==> config.mk <==
export PLATFORM = ihp-sg13g2
export DESIGN_NAME = okdram_fifo
export DESIGN_NICKNAME = d
export VERILOG_FILES = /design/src/rtl/okdram_fifo.sv
export SDC_FILE = /design/constraint.sdc
export NUM_CORES = 1
export LEC_CHECK = 0
export BUFFER_PORTS_ARGS = -buffer_cell sg13g2_buf_1
export CORE_MARGIN = 20
export CORE_UTILIZATION = 49
export DETAILED_ROUTE_END_ITERATION = 12
export GPL_ROUTABILITY_DRIVEN = 1
export PLACE_DENSITY = 0.7
export SLEW_MARGIN = 25
export SYNTH_ARGS = -nofsm -noshare
export SYNTH_HDL_FRONTEND = slang
export SYNTH_SLANG_ARGS = --single-unit
==> constraint.sdc <==
create_clock -name wclk -period 1.3 [get_ports wclk]
set_input_delay 0.26 -clock wclk [delete_from_list [all_inputs] [get_ports wclk]]
set_output_delay 0.26 -clock wclk [all_outputs]
set_load 0.03 [all_outputs]
==> src/rtl/okdram_fifo.sv <==
// okdram_fifo: single-clock FIFO on distributed RAM with registered output,
// occupancy flags, sticky error flags and optional first-word-fall-through.
module okdram_fifo #(
   parameter int WIDTH         = 8,
   parameter int AW            = 6,
   parameter int FWFT          = 0,
   parameter int AFULL_THRESH  = (1 << AW) - 4,
   parameter int AEMPTY_THRESH = 4
) (
   input  logic             wclk,
   input  logic             rst_n,
   input  logic             wr_en,
   input  logic [WIDTH-1:0] din,
   input  logic             rd_en,
   input  logic             clr_err,
   output logic [WIDTH-1:0] dout,
   output logic             dout_valid,
   output logic             full,
   output logic             almost_full,
   output logic             empty,
   output logic             almost_empty,
   output logic [AW:0]      count,
   output logic             overflow,
   output logic             underflow
);

   localparam int          DEPTH    = 1 << AW;
   localparam logic [AW:0] CNT_FULL = (AW+1)'(DEPTH);
   localparam logic [AW:0] CNT_AF   = (AW+1)'(AFULL_THRESH);
   localparam logic [AW:0] CNT_AE   = (AW+1)'(AEMPTY_THRESH);

   logic [WIDTH-1:0] mem [DEPTH];
   logic [AW-1:0]    wr_ptr;
   logic [AW-1:0]    rd_ptr;
   logic [AW:0]      ram_cnt;
   logic [AW:0]      count_nxt;
   logic             wr_acc;
   logic             ram_rd;
   logic             out_take;
   logic             dv_nxt;
   logic             ovf_evt;
   logic             unf_evt;

   // Accept/consume decisions and next-state occupancy from pre-edge flags
   always_comb begin
      ram_cnt   = count - (AW+1)'((FWFT != 0) && dout_valid);
      wr_acc    = wr_en && !full;
      ovf_evt   = wr_en && full;
      out_take  = 1'b0;
      ram_rd    = 1'b0;
      dv_nxt    = 1'b0;
      unf_evt   = 1'b0;
      if (FWFT != 0) begin
         // The output register counts as storage; RAM refills it
         // whenever it is empty or being consumed this edge.
         out_take = rd_en && dout_valid;
         ram_rd   = (ram_cnt != '0) && (!dout_valid || out_take);
         dv_nxt   = ram_rd || (dout_valid && !out_take);
         unf_evt  = rd_en && !dout_valid;
      end else begin
         out_take = rd_en && !empty;
         ram_rd   = out_take;
         dv_nxt   = out_take;
         unf_evt  = rd_en && empty;
      end
      count_nxt = count + (AW+1)'(wr_acc) - (AW+1)'(out_take);
   end

   // Storage array: written on accepted writes, never reset
   always_ff @(posedge wclk) begin
      if (wr_acc) mem[wr_ptr] <= din;
   end

   // Pointers, output register, occupancy and registered flags
   always_ff @(posedge wclk or negedge rst_n) begin
      if (!rst_n) begin
         wr_ptr       <= '0;
         rd_ptr       <= '0;
         dout         <= '0;
         dout_valid   <= 1'b0;
         count        <= '0;
         full         <= 1'b0;
         almost_full  <= 1'b0;
         empty        <= 1'b1;
         almost_empty <= 1'b1;
         overflow     <= 1'b0;
         underflow    <= 1'b0;
      end else begin
         if (wr_acc) wr_ptr <= wr_ptr + AW'(1);
         if (ram_rd) begin
            rd_ptr <= rd_ptr + AW'(1);
            dout   <= mem[rd_ptr];
         end
         dout_valid   <= dv_nxt;
         count        <= count_nxt;
         full         <= (count_nxt == CNT_FULL);
         almost_full  <= (count_nxt >= CNT_AF);
         empty        <= (count_nxt == '0);
         almost_empty <= (count_nxt <= CNT_AE);
         // A new error in the clearing cycle keeps the flag set
         overflow     <= ovf_evt || (overflow && !clr_err);
         underflow    <= unf_evt || (underflow && !clr_err);
      end
   end

endmodule

Word level (Yosys, flattened, before mapping)
Memories as Yosys holds them, arrays and structs flattened. A register that Yosys moved wholly into a read port is not among the register bits.
Index checks and enable logic that the tools add are counted.
Widths: inputs -> output; s select.
- register bits after elaboration: 26
- memory bits (writable): 512
- bits of input ports: 13
- logic and storage cells: 33
- memories: 1
- $add $sub $neg: 4
- magnitude comparators: 2
- eq/ne operators: 1
- mux-type cells: 2
- reductions and logical operators: 13
- memory list (memory ; depth ; bits a word ; rd ports ; clocked after memory_dff ; wr ports ; line ; source):
    mem ; 64 ; 8 ; 1 ; 1 ; 1 ; 32 ; logic [WIDTH-1:0] mem [DEPTH];
- operators by type and width (cell ; number):
    $add 6x1->6 const B ; 2
    $add 7x1->7 ; 1
    $eq 7x7->1 const B ; 1
    $ge 7x6->1 const B ; 1
    $le 7x3->1 const B ; 1
    $logic_not 7->1 ; 1
    $sub 7x1->7 ; 1
    $logic_and 1x1->1 ; 6
    $logic_not 1->1 ; 4
    $logic_or 1x1->1 ; 2
    $mux 1 ; 2

Longest topological paths before layout
Gate-level depths: netlist of run 1.
- word-level depth: 5
- mapped depth: 10

Worst setup path after synthesis of run 1
Ideal clock, no wire load.
- path type: register -> register
- start: reg rd_ptr[0]
- end: reg dout[2], read port of mem
- setup time: 0.126 ns
- arrival time: 1.136 ns
- data required time: 1.174 ns
- setup slack: 0.038 ns
- stages on the path, launching flop included: 9
- path buffers: 4
- cell sequence: dfrbpq_1 > buf_4 > buf_8 > buf_8 > buf_8 > mux4_1 > mux4_1 > o21ai_1 > nand3_1
- RTL lines (element ; line ; source):
    from (decl) ; 34 ; logic [AW-1:0] rd_ptr;
    from (signal assigned) ; 91 ; rd_ptr <= rd_ptr + AW'(1);
    to (decl) ; 16 ; output logic [WIDTH-1:0] dout,

==> results of run 1 <==
## metal layers
layer	vias to the layer above	routed length (microns)
Metal1	8169	-
Metal2	7427	47100
Metal3	280	41400
Metal4	4	2770
Metal5	-	6
## power groups by stage
stage	sequential, mW	clock [mW]	combinational [mW]
detailed placement	31.7	0	16.5
global placement	31.5	0	16.4
CTS	31.6	16.3	17.5
global route	31.9	16.8	18.9
floorplan	31.0	0	12.4
finish	31.6	16.2	17.9
## timing repair
action,4_1_cts,5_1_grt
setup buffers,14,18
endpoints found under the setup margin,75,323
resized for setup,62,70
pin swaps,28,43
## logic make-up (layout without fill, tap and decap cells)
logic type | count (synthesis) | count (layout)
compound gates | 89 | 89
flops | 546 | 546
buf+inv | 227 | 529
simple gates | 230 | 230
xor+xnor | 17 | 17
other cells | 1 | 512
mux | 678 | 678
## placed cells by master, fill, tap and decap left out, drive strengths merged, types with 2 or more instances in the layout
master / n
nor3: 22
or2: 6
a221oi: 6
a21oi: 30
inv: 19
or3: 3
nand3b: 2
nand2: 29
and3: 2
nand3: 21
tiehi: 512
nor2b: 18
mux4: 129
o21ai: 39
mux2: 549
nand4: 11
nor4: 6
dfrbpq: 546
nor2: 79
xnor2: 15
a22oi: 11
a21o: 3
nand2b: 26
xor2: 2
buf: 510
and2: 3
## final cells by class
type	count	area, sq um
Fill cell	4212	35800
Clock buffer	98	4450
Inverter	19	122
Tie cell	512	3720
Sequential cell	546	26800
Timing Repair Buffer	412	5790
Multi-Input combinational cell	1014	18300
## final timing paths
check / startpoint / end / slack [ns] / cells past startpoint
worst max-delay path: rd_ptr[0] / dout[0] / -0.16 / 9
worst min-delay path: clr_err / overflow / 0.14 / 4
worst max register to register: rd_ptr[0] / dout[0] / -0.16 / 9
worst min register to register: overflow / overflow / 0.30 / 2
max in group asynchronous: rst_n / rd_ptr[3] / 0.69 / 3
min in group asynchronous: rst_n / count[0] / 0.28 / 1
## through the flow
step,setup slack (ns),area [sq um]
floorplan,0.0377,51000
global placement,-0.231,53500
detailed placement,-0.535,53500
CTS,-0.146,58600
global route,-0.216,59100
finish,-0.159,59100
## state kept, by name (all words and copies together), names as in the netlist
| signal | flops |
|---|---|
| mem | 512 |
| dout | 8 |
| count | 7 |
| rd_ptr | 6 |
| wr_ptr | 6 |
| almost_empty | 1 |
| almost_full | 1 |
| dout_valid | 1 |
| empty | 1 |
| full | 1 |
| overflow | 1 |
| underflow | 1 |
## tightest hold or removal path, cell delays in order
cell	delay, ns
buf_1	0.05
inv_1	0.04
a22oi_1	0.07
inv_1	0.03
==> flow_summary.yaml, run 1 <==
global_route:
  grt_start_max_net_pins: 17
  antenna_found_initial: 1
  metal2_usage_pct: 22.8
  grtUsageTotal_pct: 9.64
  grt_util_metal3_pct: 15.9
  grt_pass1_wl_mm: 135
  grt_overflow: 0
  grt-busiest-layer: "Metal2"
  use_metal4_pct: 0.537
  grt_pass1_vias: 17417
synthesis:
  netlist.area_leader.share_pct: 56.6
  netlist_top_cells_area: "dfrbpq_1, mux2_1, mux4_1"
  synthMuxAreaShare_pct: 31.5
  synthSimpleGateAreaFrac_pct: 4.31
  synth.avg_cell_area_sq_um: 26.5
  synth_area_sq_um: 47300
  yosysSeqAreaShare_pct: 56.6
  synth_comb_area_leader: "multiplexers"
  yosysWarnings: 1
  ys_ff_latch: 546
  synth_cell_types: 39
  ys_top_cells_by_count: "mux2_1, dfrbpq_1, mux4_1"
  ys.flop_type: "dfrbpq_1"
  synth-compound-area-share_pct: 1.84
  synthCells: 1788
  synth_area_leader_cell: "dfrbpq_1"
  synthXorXnorAreaFrac_pct: 0.522
  synth.most_common_cell: "mux2_1"
clocking:
  numCtsBuffers: 86
  cts_max_level: 4
  clock-sinks: 546
  clkSlewWorstSetupHoldPaths_ns: 0.03
  clockRootBuffer: "buf_16"
  hold_buffers: 0
  cts_buffer_depth: 3
  cts_tree: "built"
  clock_latency_ns: 0.34
routing:
  wl_per_cell_microns: 35.1
  wirelength_mm: 91.3
  dr.pass1.iters: 5
  via_per_inst: 6.11
  antenna_left: 0
  drc_errors: 0
  vias: 15880
  first_iter_violations: 855
final_layout:
  layout.nets: 2604
  areaGrowthSynthToFinish_pct: 24.9
  drive_gt1_share_pct: 15.3
  final_cells: 2601
  post-route-util_pct: 62.3
  diodes: 0
run_status:
  status: "complete, but fails checks"
  violations: "max-fanout violations, negative setup slack"
die:
  chipWidth_microns: 351
  initial_core_util_pct: 49.8
  die_height_microns: 351
  io-pin-count: 35
  row_count: 81
  core_sq_um: 94900
  nWellTaps: 0
  die-area_sq_um: 123000
power_and_ir_drop:
  vdd_ir_drop_max_mv: 17.8
  seqPwrFrac_pct: 48.1
  power_mw: 65.6
  power.switching_mw: 14.2
  p_int_mw: 51.4
  p_sw_share_pct: 21.6
  combinationalPowerShare_pct: 27.3
  power_frac_clock_pct: 24.6
  power.density_nw_per_um2: 1110
  power.leakage_nw: 2750
worst_setup_path:
  startpoint_type: "flip-flop"
  cp_top_family: "buffers and inverters"
  worstPathCellList: "buf_8 -> buf_16 -> buf_8 -> mux4_1 -> o21ai_1 -> or3_1 -> a21oi_2 -> nor4_2 -> a21oi_1"
  worstSetupPathType: "flip-flop to flip-flop"
  slowest_delay_ns: 0.30
  cpMaxStageDelayCell: "mux4_1"
  cp.arrival_ns: 1.66
  cp_num_buf_inv: 3
  crit_path_end_kind: "flip-flop"
  path_common_cell: "buf_8"
  worstPathRequired_ns: 1.51
  crit_fanout: 6
sta:
  fmax_ghz: 0.685
  period_needed_ns: 1.46
  drv_slew: 0
  slew_headroom_pct: 87.8
  finalSetupTns_ns: -1.88
  finalCritPeriodShare_pct: 112
  setup_viol: 61
  worst_slew_pin_slew_ns: 0.306
  fin_ws_ns: -0.159
  hold_viol: 0
  drv_fanout: 1
  whs_ns: 0.143
  rsz0062_at_grt: "yes"
  fin_worst_skew_ns: 0.0182
placed_design:
  portBuffers: 34
  gp_congestion: 0.495
  place_inst: 2475
  dp_hpwl_mm: 65.9
worst_hold_path:
  hp-class: "input pin to flip-flop"
job:
  max-cap-violations: 0
Power figures use the tool's default switching activity.
==> run 2, diff against run 1 <==
--- a/config.mk
+++ b/config.mk
@@ -8,6 +8,7 @@
 export BUFFER_PORTS_ARGS = -buffer_cell sg13g2_buf_1
 export CORE_MARGIN = 20
 export CORE_UTILIZATION = 49
+export CTS_BUF_LIST = sg13g2_buf_4
 export DETAILED_ROUTE_END_ITERATION = 12
 export GPL_ROUTABILITY_DRIVEN = 1
 export PLACE_DENSITY = 0.7
==> run 2 against run 1 <==
Net effect:
- the flow still finishes with violations (max-fanout violations, negative setup slack)
- clock skew rose by 0.0075 ns
- sequential power barely moved
- fmax rose by 0.55%
- routed wire length fell by 1.1%
==> flow_summary.yaml, run 2 (same netlist as run 1, synthesis figures left out) <==
run_status:
  status: "complete, but fails checks"
  violations: "max-fanout violations, negative setup slack"
sta:
  worst_slew_pin_slew_ns: 0.274
  rsz0062_at_grt: "yes"
  hold_viol: 0
  slew_headroom_pct: 89.1
  period_needed_ns: 1.45
  fin_worst_skew_ns: 0.0257
  finalCritPeriodShare_pct: 112
  whs_ns: 0.0664
  drv_fanout: 1
  finalSetupTns_ns: -1.16
  drv_slew: 0
  fin_ws_ns: -0.152
  fmax_ghz: 0.689
  setup_viol: 21
global_route:
  grt_pass1_wl_mm: 134
  grtUsageTotal_pct: 9.55
  grt_pass1_vias: 17460
  grt_start_max_net_pins: 17
  antenna_found_initial: 1
  grt_overflow: 0
worst_hold_path:
  hp-class: "input pin to flip-flop"
die:
  core_sq_um: 94900
  initial_core_util_pct: 49.8
  die-area_sq_um: 123000
  row_count: 81
  chipWidth_microns: 351
  nWellTaps: 0
  die_height_microns: 351
  io-pin-count: 35
job:
  max-cap-violations: 0
final_layout:
  largest_reg_flops: 512
  reg.largest.list: "mem x512, dout x8, count x7"
  drive_gt1_share_pct: 17.0
  regMostFlops: "mem"
  final_cell_mix: "mux2_1, dfrbpq_1, tiehi, buf_1, buf_4"
  areaGrowthSynthToFinish_pct: 20.5
  layout.nets: 2646
  final_common_cell: "mux2_1"
  diodes: 0
power_and_ir_drop:
  power.density_nw_per_um2: 1010
  power.leakage_nw: 2770
  vdd_ir_drop_max_mv: 12.0
worst_setup_path:
  crit_fanout: 5
  worstSetupPathType: "flip-flop to flip-flop"
  startpoint_type: "flip-flop"
  crit_path_end_kind: "flip-flop"
  worstPathRequired_ns: 1.71
  cp.arrival_ns: 1.86
routing:
  via_per_inst: 5.96
  wl_per_cell_microns: 33.4
  first_iter_violations: 828
  dr.pass1.iters: 5
  antenna_left: 0
  vias: 16085
  wirelength_mm: 90.2
  drc_errors: 0
placed_design:
  gp_congestion: 0.495
  portBuffers: 34
  dp_hpwl_mm: 65.9
clocking:
  clockRootBuffer: "buf_4"
  cts_max_level: 4
  clock-sinks: 546
  numCtsBuffers: 114
  cts_buffer_depth: 3
  cts_tree: "built"
  clock_latency_ns: 0.55
  clkSlewWorstSetupHoldPaths_ns: 0.05
## run 2: cell count changes in the layout (fill, tap and decap cells not counted), moves of 7 or more
cell / delta
buf_1: -14
inv_1: +39
nor2_1: +7
buf_4: +134
buf_2: +15
inv_2: +13
dlygate4sd3_1: +7
nor2_2: -7
dfrbpq_1: -7
buf_16: -100
dfrbpq_2: +7
## run 2: final cells by class
class | instances | area (sq um)
Timing Repair Buffer | 426 | 5990
Tie cell | 512 | 3720
Clock buffer | 129 | 1870
Clock inverter | 52 | 308
Fill cell | 4484 | 37900
Multi-Input combinational cell | 1014 | 18200
Sequential cell | 546 | 26800
Inverter | 19 | 120
## run 2: timing repair
action                     CTS  global route
pin swaps                   15            41
hold endpoints to repair     5             3
setup endpoints to repair   25           276
setup buffers               10            26
hold buffers                 4             3
gates resized for setup     60            78
## run 2: final timing paths
kind / from / depth (start not counted) / to / slack [ns]
setup / recovery: rd_ptr[0] / 9 / dout[1] / -0.15
hold / removal: din[2] / 2 / mem[51][2] / 0.07
setup reg to reg: rd_ptr[0] / 9 / dout[1] / -0.15
hold reg to reg: overflow / 2 / overflow / 0.30
max in group asynchronous: rst_n / 3 / dout[4] / 0.91
min in group asynchronous: rst_n / 1 / count[0] / 0.08
## run 2: critical path, cell delays in order, from the launching register on
cell and delay, ns:
dfrbpq_2 0.24, buf_2 0.10, buf_8 0.08, buf_16 0.07, mux4_1 0.22, mux2_1 0.13, a22oi_1 0.17, a21oi_2 0.14
nor4_2 0.14, a21oi_1 0.05
## run 2: through the flow
| step | area [sq um] | std cells | setup slack [ns] | power (mW) | utilization [%] |
|---|---|---|---|---|---|
| 6_report | 57000 | 2698 | -0.152 | 57.3 | 60.0 |
| 5_1_grt | 57000 | 2698 | -0.225 | 59.4 | 60.0 |
| 4_1_cts | 56300 | 2670 | -0.171 | 56.7 | 59.3 |
| 3_5_place_dp | 53500 | 2475 | -0.535 | 48.2 | 56.4 |
| 3_3_place_gp | 53500 | 2474 | -0.231 | 47.9 | 56.4 |
| 2_1_floorplan | 51000 | 2299 | 0.0377 | 43.4 | - |
## run 2: per-layer routing
metal   wire (microns)  vias to the layer above  GRT usage (%)
Metal5              68                        -              0
Metal4            2900                        8          0.485
Metal3           41000                      330           15.9
Metal2           46200                     7454           22.5
Metal1               -                     8293              -
## run 2: power by group
part	switching (mW)	total (mW)	internal, mW
Sequential	1.91	31.4	29.5
Combinational	6.94	17.9	11.0
Clock	4.19	7.95	3.76
